<file path="src/rtl/pe_pkg.sv">
// Shared types and the saturating adder for the mac_pe_dbuf processing element.
package pe_pkg;

  typedef enum logic {
    ModeWs = 1'b0,
    ModeOs = 1'b1
  } pe_mode_e;

  typedef enum logic [1:0] {
    StIdle,
    StAcc,
    StDrainOwn,
    StDrainFwd
  } os_state_e;

  // Widest accumulator the adder supports; callers sign-extend into this width.
  localparam int unsigned MaxAccW = 64;

  typedef logic signed [MaxAccW-1:0] wide_t;

  typedef struct packed {
    logic  ovf;
    wide_t sum;
  } sat_res_t;

  // Exact sum of two sign-extended acc_w values, checked against the acc_w signed range.
  function automatic sat_res_t sat_add(input wide_t x, input wide_t y,
                                       input int unsigned acc_w, input logic sat_en);
    wide_t    s;
    wide_t    hi;
    wide_t    lo;
    sat_res_t r;
    s     = x + y;
    hi    = (wide_t'(1) <<< (acc_w - 1)) - wide_t'(1);
    lo    = -hi - wide_t'(1);
    r.ovf = (s > hi) || (s < lo);
    r.sum = s;
    if (r.ovf && sat_en) r.sum = (s > hi) ? hi : lo;
    return r;
  endfunction

endpackage

</file>
<file path="src/rtl/pe_sat_mac.sv">
// Combinational signed multiply-add with saturate or wrap, shared by WS and OS paths.
module pe_sat_mac
  import pe_pkg::*;
#(
  parameter int unsigned DATA_W = 16,
  parameter int unsigned ACC_W  = 40,
  parameter bit          SAT_EN = 1'b1
) (
  input  logic [DATA_W-1:0] a,
  input  logic [DATA_W-1:0] b,
  input  logic [ACC_W-1:0]  addend,
  output logic [ACC_W-1:0]  result,
  output logic              ovf
);

  logic signed [2*DATA_W-1:0] prod;
  sat_res_t                   res;
  logic                       unused_hi;

  always_comb begin
    prod   = $signed(a) * $signed(b);
    res    = sat_add(wide_t'(prod), wide_t'($signed(addend)), ACC_W, SAT_EN);
    result = res.sum[ACC_W-1:0];
    ovf    = res.ovf;
  end

  assign unused_hi = ^res.sum[MaxAccW-1:ACC_W];

endmodule

</file>
<file path="src/rtl/mac_pe_dbuf.sv">
// Systolic PE: WS mode with double-buffered weights, OS mode with accumulate and drain chain.
module mac_pe_dbuf
  import pe_pkg::*;
#(
  parameter int unsigned DATA_W = 16,
  parameter int unsigned ACC_W  = 40,
  parameter bit          SAT_EN = 1'b1
) (
  input  logic              clk,
  input  logic              rst_n,
  input  logic              mode,
  input  logic              load_w,
  input  logic              swap_w,
  input  logic              clr_acc,
  input  logic              drain,
  input  logic [DATA_W-1:0] left_in,
  input  logic              left_vld,
  input  logic [ACC_W-1:0]  top_in,
  input  logic              top_vld,
  output logic [DATA_W-1:0] right_out,
  output logic              right_vld,
  output logic [ACC_W-1:0]  bottom_out,
  output logic              bottom_vld,
  output logic              sat_flag
);

  logic [DATA_W-1:0] a_q, w_shadow_q, w_act_q;
  logic [ACC_W-1:0]  b_q, acc_q, bottom_hold_q;
  logic              a_vld_q, b_vld_q, load_q, clr_pend_q, sat_q;
  os_state_e         state_q;

  logic              is_os, pair_vld, os_acc_en, ws_out_en, mac_ovf;
  logic [DATA_W-1:0] mac_b;
  logic [ACC_W-1:0]  mac_add, mac_res;

  assign is_os     = (mode == ModeOs);
  assign pair_vld  = a_vld_q & b_vld_q;
  assign os_acc_en = is_os & pair_vld & ((state_q == StIdle) | (state_q == StAcc));
  assign ws_out_en = ~is_os & pair_vld;
  // A clear coinciding with a valid pair makes that pair overwrite acc.
  assign mac_b     = is_os ? b_q[DATA_W-1:0] : w_act_q;
  assign mac_add   = is_os ? ((clr_pend_q | clr_acc) ? '0 : acc_q) : b_q;

  pe_sat_mac #(
    .DATA_W(DATA_W),
    .ACC_W (ACC_W),
    .SAT_EN(SAT_EN)
  ) u_sat_mac (
    .a     (a_q),
    .b     (mac_b),
    .addend(mac_add),
    .result(mac_res),
    .ovf   (mac_ovf)
  );

  assign right_out = a_q;
  assign right_vld = a_vld_q;
  assign sat_flag  = sat_q;

  always_comb begin
    bottom_out = bottom_hold_q;
    bottom_vld = 1'b0;
    if (!is_os) begin
      if (pair_vld) begin
        bottom_out = mac_res;
        bottom_vld = 1'b1;
      end else if (load_q) begin
        bottom_out = b_q;
      end
    end else if (state_q == StDrainOwn) begin
      bottom_out = acc_q;
      bottom_vld = 1'b1;
    end else begin
      bottom_out = b_q;
      bottom_vld = b_vld_q;
    end
  end

  always_ff @(posedge clk or negedge rst_n) begin
    if (!rst_n) begin
      a_q           <= '0;
      a_vld_q       <= 1'b0;
      b_q           <= '0;
      b_vld_q       <= 1'b0;
      load_q        <= 1'b0;
      bottom_hold_q <= '0;
      w_shadow_q    <= '0;
      w_act_q       <= '0;
      acc_q         <= '0;
      clr_pend_q    <= 1'b0;
      sat_q         <= 1'b0;
      state_q       <= StIdle;
    end else begin
      a_q           <= left_in;
      a_vld_q       <= left_vld;
      b_q           <= top_in;
      b_vld_q       <= top_vld;
      load_q        <= load_w;
      bottom_hold_q <= bottom_out;
      if (load_w) w_shadow_q <= top_in[DATA_W-1:0];
      if (swap_w) w_act_q <= w_shadow_q;
      if (clr_acc) begin
        sat_q      <= 1'b0;
        clr_pend_q <= 1'b1;
      end
      if ((ws_out_en | os_acc_en) & mac_ovf) sat_q <= 1'b1;
      if (os_acc_en) begin
        acc_q      <= mac_res;
        clr_pend_q <= 1'b0;
      end
      if (!is_os) begin
        if (state_q != StIdle) begin
          state_q <= StIdle;
          acc_q   <= '0;
        end
      end else begin
        unique case (state_q)
          StIdle:     if (pair_vld) state_q <= StAcc;
          StAcc:      if (drain) state_q <= StDrainOwn;
          StDrainOwn: begin
            acc_q   <= '0;
            state_q <= drain ? StDrainFwd : StIdle;
          end
          StDrainFwd: begin
            acc_q <= '0;
            if (!drain) state_q <= StIdle;
          end
          default:    state_q <= StIdle;
        endcase
      end
    end
  end

endmodule

</file>
<file path="config.mk">
export PLATFORM = ihp-sg13g2
export DESIGN_NAME = mac_pe_dbuf
export DESIGN_NICKNAME = d
export VERILOG_FILES = /design/src/rtl/pe_pkg.sv /design/src/rtl/pe_sat_mac.sv /design/src/rtl/mac_pe_dbuf.sv
export SDC_FILE = /design/constraint.sdc
export NUM_CORES = 1
export LEC_CHECK = 0
export ABC_AREA = 0
export BUFFER_PORTS_ARGS = -buffer_cell sg13g2_buf_2
export CAP_MARGIN = 0
export CORE_MARGIN = 18
export CORE_UTILIZATION = 55
export DETAILED_ROUTE_END_ITERATION = 8
export MAX_ROUTING_LAYER = Metal4
export PLACE_DENSITY = 0.72
export SLEW_MARGIN = 20
export SYNTH_ARGS = -nofsm -noshare
export SYNTH_HDL_FRONTEND = slang
export SYNTH_HIERARCHICAL = 1
export SYNTH_SLANG_ARGS = --single-unit
</file>
<file path="constraint.sdc">
create_clock -name clk -period 9.9 [get_ports clk]
set_input_delay 0.495 -clock clk [delete_from_list [all_inputs] [get_ports clk]]
set_output_delay 0.495 -clock clk [all_outputs]
set_load 0.02 [all_outputs]
</file>
# Word level (Yosys, flattened, before mapping)
# Cells that the tools add are included.
[op_classes] n_eq_ne=6 n_lt_le_gt_ge=2 n_mux=27 bitwise=9 addsub=1 reduce_logical=8 multipliers=1
[op_table] op="two-way mux 40 bit" n=12
[op_table] op="adder 32 x 40 -> 41 bit" n=1
[op_table] op="> comparator 41 x 40 -> 1 bit (second input constant)" n=1
[op_table] op="less-than comparator 41 x 40 -> 1 bit (second input constant)" n=1
[op_table] op="multiplier 16 x 16 -> 32 bit" n=1
[op_table] op="two-way mux 16 bit" n=1
[op_table] op="two-way mux 2 bit" n=6
[op_table] op="!= test 3 bit (second input constant)" n=3
[op_table] op="one-hot mux 2 bit (4 select lines)" n=1
[op_table] op="nonzero test 2 bit" n=4
[op_table] op="two-way mux 1 bit" n=7
[op_table] op="AND 1 bit" n=5
[op_table] op="equality test 2 bit (second input constant)" n=2
[op_table] op="AND reduction 4 bit" n=1
[op_table] op="bitwise OR 1 bit" n=3
[op_table] op="equality test 2 x 1 -> 1 bit (second input constant)" n=1
[op_table] op="zero test 2 bit" n=1
[op_table] op="OR reduction 2 bit" n=1
[op_table] op="logical OR 1 bit" n=1
[op_table] op="inverter 1 bit" n=1
[word_totals] reg_bits=175 word_cells=66

# Logic depth before layout (Yosys ltp)
# Gate-level depths: netlist (run 1).
[depth] word_depth=10 ltp_mapped=45 mapped_depth_nobuf=31

# Modules after synthesis
# Netlist (run 1), hierarchy kept.
[by_module_without_submodules] module="pe_sat_mac" instances=1 seq_area_each_um2=0.0 area_each_um2=37083.7 cells_each=3603
[by_module_without_submodules] module="mac_pe_dbuf" instances=1 seq_area_each_um2=8573.0 area_each_um2=15292.0 cells_each=668

# Worst setup path before layout (run 1)
# Ideal clock, no wire load.
[synth_timing] kind="input -> output" startpoint="input port mode" endpoint="output port bottom_out[13]" t_required_ns=9.405 t_arrival_ns=5.008 path_slack_ns=4.397 stages=42 cell_sequence="buf_4 -> buf_8 -> buf_2 -> mux2_1 -> buf_8 -> buf_16 -> a22oi_1 -> o21ai_1 -> buf_1 -> or2_1 -> a221oi_1 -> nand2_1 -> a22oi_1 -> buf_2 -> xnor2_1 -> a221oi_1 -> nor4_1 -> xnor2_1 -> [... 6 more ...] -> nor4_1 -> nor4_1 -> or4_1 -> buf_4 -> a21oi_2 -> o21ai_1 -> buf_4 -> a22oi_1 -> o21ai_1 -> o21ai_1 -> nand3_1 -> buf_8 -> nor2_2 -> buf_8 -> buf_16 -> o21ai_1 -> mux2_1 -> mux2_1"
[synth_between] elab_chain_cells=8 elab_cells_between_ends=11 classes_between="1 x add/sub; 1 x mul; 2 x order compare; 6 x mux; 1 x reduce/logical"
[synth_rtl] item="start: declaration" line_no="mac_pe_dbuf.sv:11" source="input logic mode,"
[synth_rtl] item="two-way mux 16 bit (*)" line_no="mac_pe_dbuf.sv:41" source="assign mac_b = is_os ? b_q[DATA_W-1:0] : w_act_q;"
[synth_rtl] item="net mac_b[11]" line_no="mac_pe_dbuf.sv:33" source="logic [DATA_W-1:0] mac_b;"
[synth_rtl] item="multiplier 16 x 16 -> 32 bit (*)" line_no="pe_sat_mac.sv:21" source="prod = $signed(a) * $signed(b);"
[synth_rtl] item="adder 32 x 40 -> 41 bit (*)" line_no="pe_pkg.sv:33" source="s = x + y;"
[synth_rtl] item="> comparator 41 x 40 -> 1 bit or less-than comparator 41 x 40 -> 1 bit (tied branches)" line_no="pe_pkg.sv:36, pe_pkg.sv:38"
[synth_rtl] item="two-way mux 40 bit or logical OR 1 bit (tied branches)" line_no="pe_pkg.sv:38, pe_pkg.sv:36"
[synth_rtl] item="two-way mux 40 bit (*)" line_no="pe_pkg.sv:38" source="if (r.ovf && sat_en) r.sum = (s > hi) ? hi : lo;"
[synth_rtl] item="net mac_res[13]" line_no="mac_pe_dbuf.sv:34" source="logic [ACC_W-1:0] mac_add, mac_res;"
[synth_rtl] item="two-way mux 40 bit (*)" line_no="mac_pe_dbuf.sv:64" source="if (pair_vld) begin"
[synth_rtl] item="two-way mux 40 bit (*)" line_no="mac_pe_dbuf.sv:63" source="if (!is_os) begin"
[synth_rtl] item="end: declaration" line_no="mac_pe_dbuf.sv:22" source="output logic [ACC_W-1:0] bottom_out,"
# The timed path passes the listed nets; every way through them passes the cells marked *.

# Final worst setup path (run 1)
[layout_timing] startpoint="input port mode" endpoint="output port bottom_out[11]"
# Same word-level chain as after synthesis.

==> run summary, run 1 <==
status: finished with violations
failing checks: fanout limit
max_slew headroom: 0.784
crit path time final: 7.99 ns
CTS HTree Levels: 5
mapped cell area: 52400 sq um
post-place setup slack: 2.19 ns
CTS Buf Count: 49
Clock transition at path regs: 0.02 ns
RSZ-0062 raised after global routing: false
Die Height: 345 um
GRT overflow: 0
clk_skew: 0.0179 ns
final setup margin: 1.91 ns
critical path startpoint: mode
post-synthesis compound-gate area fraction: 0.211
TritonCTS clock tree: built
Fin. Hold Viols: 0
Initial Util: 0.555
CTS Hold Bufs: 0
CP dominant cell by count: buf_1
FMAX: 0.125 GHz
post-synthesis cell count: 4271
worst skew pair latency: 0.31 ns
fin crit share: 0.807
first-pass GRT wire length: 178000 um
die span in x: 345 um
postcts setup bufs: 0
WL Metal4: 8820 um
mean post-synth cell area: 12.3 sq um
#FFs+latches synth: 175
final setup fails: 0
via count: 29500
global-route usage over all layers: 0.168
Setup crit start kind: primary input
DRT iter0 DRCs: 2314
clock net sink count: 175
busiest grt layer: Metal2
wire length per cell: 26.9 um
vias in the first global route: 27400
Worst Hold Class: primary input to flip-flop
Synth Warn #: 4
GR Util Metal3: 0.184
hold_sp: left_in[3]
ANT cells: 0
detail-routed via count per cell: 6.89
post-DP HPWL: 93300 um
Total Neg Setup Slack: 0 ns
CP arrival: 7.50 ns
Final Slew Violations: 0
XOR/XNOR Fraction of Synth Area: 0.173
Layout Nets: 4337
Die ar.: 119000 sq um
drt drc: 0
post-synthesis sequential area ratio: 0.164
DRT Pass-1 Iters: 5
share of layout cells above drive strength 1: 0.0436
Metal2 usage: 0.314
post-synthesis simple-gate area fraction: 0.247
WP data required: 9.41 ns
clk buf depth: 3
critical path's largest stage delay: 0.31 ns
mux share of post-synthesis cell area: 0.0773
Post-Syn Nets: 4336
area occupied by multi-input gates: 37100 sq um
Root Driver: buf_16
Worst setup EP type: output pin
max-fanout violation count: 1
RD Place Congestion: 0.661
reg2reg start: b_q[4]$_DFF_PN0_
number of distinct library cells after synthesis: 37
routed wire length: 115000 um
Synth top area share: 0.164
CP max stage cell: nor4_1
critical path class: primary input to output pin
Cell Rows: 81
pin count of the biggest net entering global routing: 17
wl on Metal2: 58500 um
Max Cap Viol: 0
Port Buf Inserts: 123
core box area: 94400 sq um
dominant cells by area after synthesis: dfrbpq_1 16%, xnor2_1 13%, o21ai_1 8.0%, mux2_1 7.7%, nand2_1 6.7%
initial antenna violation count: 0
Layout area overhead: 0.0797%
Post-DRT Antenna Nets: 0
TAP cells: 0
largest family of logic cells by synthesized area: simple AND/OR/NAND/NOR gates
Seq. cell area: 8570 sq um
# fillers: 5490
Metal4 Resource Use GR: 0.00452
Metal3 wire length: 47900 um
Synth area leader: dfrbpq_1
critical path peak fanout: 8
Ports: 124
post-cts resize count: 0
Slew @ Worst Pin: 0.541 ns
-- stage by stage --
stage	utilization	hold WS [ns]	std cells	cell area [sq um]
2_1_floorplan	-	0.281	4271	52400
3_3_place_gp	0.531	0.281	4221	50100
3_5_place_dp	0.531	0.283	4221	50100
4_1_cts	0.556	0.183	4285	52400
5_1_grt	0.556	0.153	4285	52400
6_report	0.556	0.275	4285	52400
-- Yosys cell counts --
cell / n
xnor2_1: 473
a21o_1: 148
nor3_1: 60
and3_1: 24
nor2_1: 228
buf_2: 115
nor2b_1: 106
a221oi_1: 69
o21ai_1: 460
nand4_1: 89
buf_4: 68
and4_1: 16
dfrbpq_1: 175
or4_1: 7
nand3_1: 122
inv_1: 153
xor2_1: 152
buf_1: 259
or2_1: 78
nand2b_2: 1
nor4_1: 22
nand2_1: 486
nor3_2: 1
and2_1: 97
buf_16: 6
nor2_2: 2
nand3b_1: 36
buf_8: 73
a22oi_1: 160
mux2_1: 223
nand2b_1: 87
nor2b_2: 1
nand2_2: 5
a21oi_1: 242
nor4_2: 2
or3_1: 22
a21oi_2: 3
-- cell families (layout without fill, tap and decap cells) --
kind of cell	count (synthesis)	in the layout
multiplexers	223	223
buffers and inverters	674	688
AND/OR/NAND/NOR	1492	1492
flip-flops	175	175
XOR/XNOR	625	625
AO/OA/AOI/OAI	1082	1082
-- per-layer routing --
| layer | up-vias | share of wire |
|---|---|---|
| Metal4 | 0 | 0.077 |
| Metal3 | 1261 | 0.42 |
| Metal5 | - | 0 |
| Metal2 | 13700 | 0.51 |
| Metal1 | 14600 | - |
-- sequential cells by signal (all words and copies together) (netlist names) --
signal         count
clr_pend_q         1
sat_flag           1
load_q             1
acc_q             40
w_act_q           16
w_shadow_q        16
b_vld_q            1
right_vld          1
state_q            2
right_out         16
bottom_hold_q     40
b_q               40
-- worst max-delay path, delay by kind of cell --
family / cells / cell delay [ns]
AOI/OAI and AO/OA: 10 / 1.85
xor gates and xnor gates: 7 / 1.31
buffers and inverters: 9 / 1.78
muxes: 3 / 0.56
and+or+nand+nor: 8 / 1.52
-- area by class of cell --
| class | count | share of cell area |
|---|---|---|
| repair buffers | 471 | 0.0695 |
| flip-flops and latches | 175 | 0.164 |
| clock buffers | 49 | 0.0424 |
| inverters | 153 | 0.0159 |
| clock inverters | 15 | 0.00156 |
| multi-input cells | 3422 | 0.707 |
-- cells in the final DEF (no fill, tap or decap), drive strengths merged, types with 24 or more instances in the layout --
cell / instances
a221oi: 69
xor2: 152
and3: 24
nand4: 89
dfrbpq: 175
inv: 168
nand3b: 36
nor2b: 107
nand2: 491
a22oi: 160
mux2: 223
nand2b: 88
nand3: 122
nor2: 230
and2: 97
o21ai: 460
xnor2: 473
a21o: 148
or2: 78
nor3: 61
buf: 520
nor4: 24
a21oi: 245
-- final timing paths --
path | endpoint | slack [ns] | cells past startpoint
worst min register to register | sat_flag$_DFFE_PN0P_ | 0.28 | 2
min in group asynchronous | b_q[35]$_DFF_PN0_ | 0.42 | 1
worst max register to register | bottom_hold_q[7]$_DFF_PN0_ | 3.25 | 34
max in group asynchronous | acc_q[12]$_DFF_PN0_ | 7.96 | 7
worst min-delay path | right_out[3]$_DFF_PN0_ | 0.27 | 1
worst max-delay path | bottom_out[11] | 1.91 | 37
Power of run 1 is left out: the tool's default activity adds up to more than one toggle a clock period on the data nets, which glitch-free logic cannot reach.
==> run 2: changes to the inputs <==
--- a/config.mk
+++ b/config.mk
@@ -5,14 +5,14 @@
 export SDC_FILE = /design/constraint.sdc
 export NUM_CORES = 1
 export LEC_CHECK = 0
-export ABC_AREA = 0
+export ABC_AREA = 1
 export BUFFER_PORTS_ARGS = -buffer_cell sg13g2_buf_2
 export CAP_MARGIN = 0
 export CORE_MARGIN = 18
 export CORE_UTILIZATION = 55
 export DETAILED_ROUTE_END_ITERATION = 8
 export MAX_ROUTING_LAYER = Metal4
-export PLACE_DENSITY = 0.72
+export PLACE_DENSITY = 0.75
 export SLEW_MARGIN = 20
 export SYNTH_ARGS = -nofsm -noshare
 export SYNTH_HDL_FRONTEND = slang
==> constraint.sdc (replaced) <==
create_clock -name clk -period 7.2 [get_ports clk]
set_input_delay 0.36 -clock clk [delete_from_list [all_inputs] [get_ports clk]]
set_output_delay 0.36 -clock clk [all_outputs]
set_load 0.02 [all_outputs]
==> run summary, run 2 <==
Synth top area share: 0.197 (was 0.164)
CTS HTree Levels: 5 (unchanged)
CP dominant cell by count: nand2_2 (was buf_1)
fin crit share: 0.918
post-synthesis cell count: 3699 (was 4271)
core box area: 78400 sq um (was 94400 sq um)
Setup crit start kind: primary input (unchanged)
worst skew pair latency: 0.31 ns (about the same)
R2R setup slack: 1.31 ns (was 3.25 ns)
Die ar.: 100000 sq um (was 119000 sq um)
Post-Syn Nets: 3764 (was 4336)
most frequent cells in the layout: 675 x nand2_1, 410 x xnor2_1, 404 x inv_1 (was 486 x nand2_1, 473 x xnor2_1, 460 x o21ai_1)
initial antenna violation count: 0 (unchanged)
max_slew headroom: 0.762 (was 0.784)
Layout Nets: 3994 (was 4337)
critical path class: primary input to output pin (unchanged)
FMAX: 0.151 GHz
drt drc: 0 (unchanged)
busiest grt layer: Metal2 (unchanged)
Max Cap Viol: 0 (unchanged)
Commonest cells post-synth: 675 x nand2_1, 410 x xnor2_1, 389 x inv_1, 322 x nor2_1, 258 x xor2_1 (was 486 x nand2_1, 473 x xnor2_1, 460 x o21ai_1, 259 x buf_1, 242 x a21oi_1)
Post-DRT Antenna Nets: 0 (unchanged)
Clock transition at path regs: 0.03 ns (was 0.02 ns)
top flop regs: acc_q x40, b_q x40, bottom_hold_q x40 (unchanged)
number of distinct library cells after synthesis: 33 (was 37)
Layout area overhead: 4.92% (was 0.0797%)
wire length per cell: 21.9 um (was 26.9 um)
max-fanout violation count: 1 (unchanged)
post-synthesis simple-gate area fraction: 0.333 (was 0.247)
detail-routed via count per cell: 5.66 (was 6.89)
WP data required: 6.84 ns (was 9.41 ns)
critical path's largest stage delay: 0.38 ns (was 0.31 ns)
Initial Util: 0.554 (was 0.555)
status: finished with violations (unchanged)
Die Height: 317 um (was 345 um)
clk buf depth: 3 (unchanged)
Port Buf Inserts: 123 (unchanged)
die span in x: 317 um (was 345 um)
global-route usage over all layers: 0.155 (was 0.168)
CP max stage cell: o21ai_1 (was nor4_1)
Slew @ Worst Pin: 0.596 ns (was 0.541 ns)
RSZ-0062 raised after global routing: false (unchanged)
CTS Buf Count: 49 (unchanged)
count leader, synth: nand2_1 (unchanged)
Root Driver: buf_16 (unchanged)
#FFs+latches synth: 175 (unchanged)
finished layout cell area: 45500 sq um (was 52400 sq um)
post-synthesis sequential area ratio: 0.197 (was 0.164)
final setup fails: 0 (unchanged)
GR Util Metal3: 0.188 (was 0.184)
largest family of logic cells by synthesized area: simple AND/OR/NAND/NOR gates (unchanged)
TritonCTS clock tree: built (unchanged)
routed wire length: 86500 um (was 115000 um)
post-synthesis compound-gate area fraction: 0.119 (was 0.211)
Worst setup EP type: output pin (unchanged)
Worst Hold Class: primary input to flip-flop (unchanged)
Final Slew Violations: 0 (unchanged)
clk_skew: 0.0105 ns (was 0.0179 ns)
ys flop type: dfrbpq_1 (unchanged)
DRT Pass-1 Iters: 5 (unchanged)
Total Neg Setup Slack: 0 ns (unchanged)
ANT cells: 0 (unchanged)
pin count of the biggest net entering global routing: 17 (unchanged)
via count: 22300 (was 29500)
post-DP HPWL: 72300 um (was 93300 um)
CTS Hold Bufs: 0 (unchanged)
Ports: 124 (unchanged)
Metal2 usage: 0.264 (was 0.314)
vias in the first global route: 22100 (was 27400)
DRT iter0 DRCs: 1052 (was 2314)
mapped cell area: 43400 sq um (was 52400 sq um)
GRT overflow: 0 (unchanged)
clock net sink count: 175 (unchanged)
failing checks: fanout limit (unchanged)
crit path time final: 6.61 ns
dpl cell area: 43100 sq um (was 50100 sq um)
Cell Rows: 74 (was 81)
dominant cells by area after synthesis: dfrbpq_1 20%, xnor2_1 14%, nand2_1 11%, xor2_1 8.6%, nor2_1 5.4% (was dfrbpq_1 16%, xnor2_1 13%, o21ai_1 8.0%, mux2_1 7.7%, nand2_1 6.7%)
commonest non-fill, non-tap cell in the layout: nand2_1 (unchanged)
mean post-synth cell area: 11.7 sq um (was 12.3 sq um)
Synth Warn #: 4 (unchanged)
Metal4 Resource Use GR: 0.00211 (was 0.00452)
critical path peak fanout: 8 (unchanged)
Fin. Hold Viols: 0 (unchanged)
XOR/XNOR Fraction of Synth Area: 0.223 (was 0.173)
share of layout cells above drive strength 1: 0.117 (was 0.0436)
Synth area leader: dfrbpq_1 (unchanged)
first-pass GRT wire length: 137000 um (was 178000 um)
mux share of post-synthesis cell area: 0.00669 (was 0.0773)
CP arrival: 6.25 ns (was 7.50 ns)
RD Place Congestion: 0.605 (was 0.661)
TAP cells: 0 (unchanged)
## run 2: final timing paths
kind,from,to,cells past startpoint
hold / removal,left_in[9],right_out[9]$_DFF_PN0_,1
hold reg to reg,w_shadow_q[0]$_DFFE_PN0P_,w_act_q[0]$_DFFE_PN0P_,2
max in group asynchronous,rst_n,bottom_hold_q[29]$_DFF_PN0_,5
min in group asynchronous,rst_n,b_q[16]$_DFF_PN0_,2
setup / recovery,mode,bottom_out[18],55
setup reg to reg,w_act_q[5]$_DFFE_PN0P_,bottom_hold_q[18]$_DFF_PN0_,50
## run 2: cells by family (layout without fill, tap and decap cells)
group,after synthesis,count (layout)
and+or+nand+nor,1736,1736
buffers and inverters,578,821
DFF,175,175
AOI/OAI and AO/OA,526,526
xor gates and xnor gates,668,668
muxes,16,16
## run 2: routing by layer
layer | up-vias | routed length, um
Metal2 | 9864 | 43700
Metal3 | 461 | 39700
Metal4 | 0 | 3090
Metal5 | - | 0
Metal1 | 12000 | -
## run 2: timing repair
item | in CTS | in global routing
setup buffers | 0 | 16
endpoints found under the hold margin | 0 | 0
setup endpoints to repair | 0 | 30
gates resized for setup | 0 | 2
## run 2: area by class of cell
type / count / area, sq um
Inverter: 397 / 2190
Fill cell: 4554 / 32900
Sequential cell: 175 / 8570
Clock inverter: 15 / 81.6
Clock buffer: 49 / 2220
Timing Repair Buffer: 360 / 2880
Multi-Input combinational cell: 2946 / 29600
## run 2: worst max-delay path: cells and delay by family
kind	cells	cell delay, ns
xor gates and xnor gates	10	1.64
buffers and inverters	10	1.43
and+or+nand+nor	32	2.20
AOI/OAI and AO/OA	3	0.57
## run 2: through the flow
stage / cells / util / hold WS [ns] / setup WS (ns)
2_1_floorplan: 3699 / - / 0.262 / 1.86
3_3_place_gp: 3862 / 0.550 / 0.274 / 0.717
3_5_place_dp: 3862 / 0.550 / 0.269 / 0.576
4_1_cts: 3926 / 0.579 / 0.0490 / 0.550
5_1_grt: 3942 / 0.581 / 0.0691 / 0.00167
6_report: 3942 / 0.581 / 0.141 / 0.590
Power of run 2 is left out for the same reason.
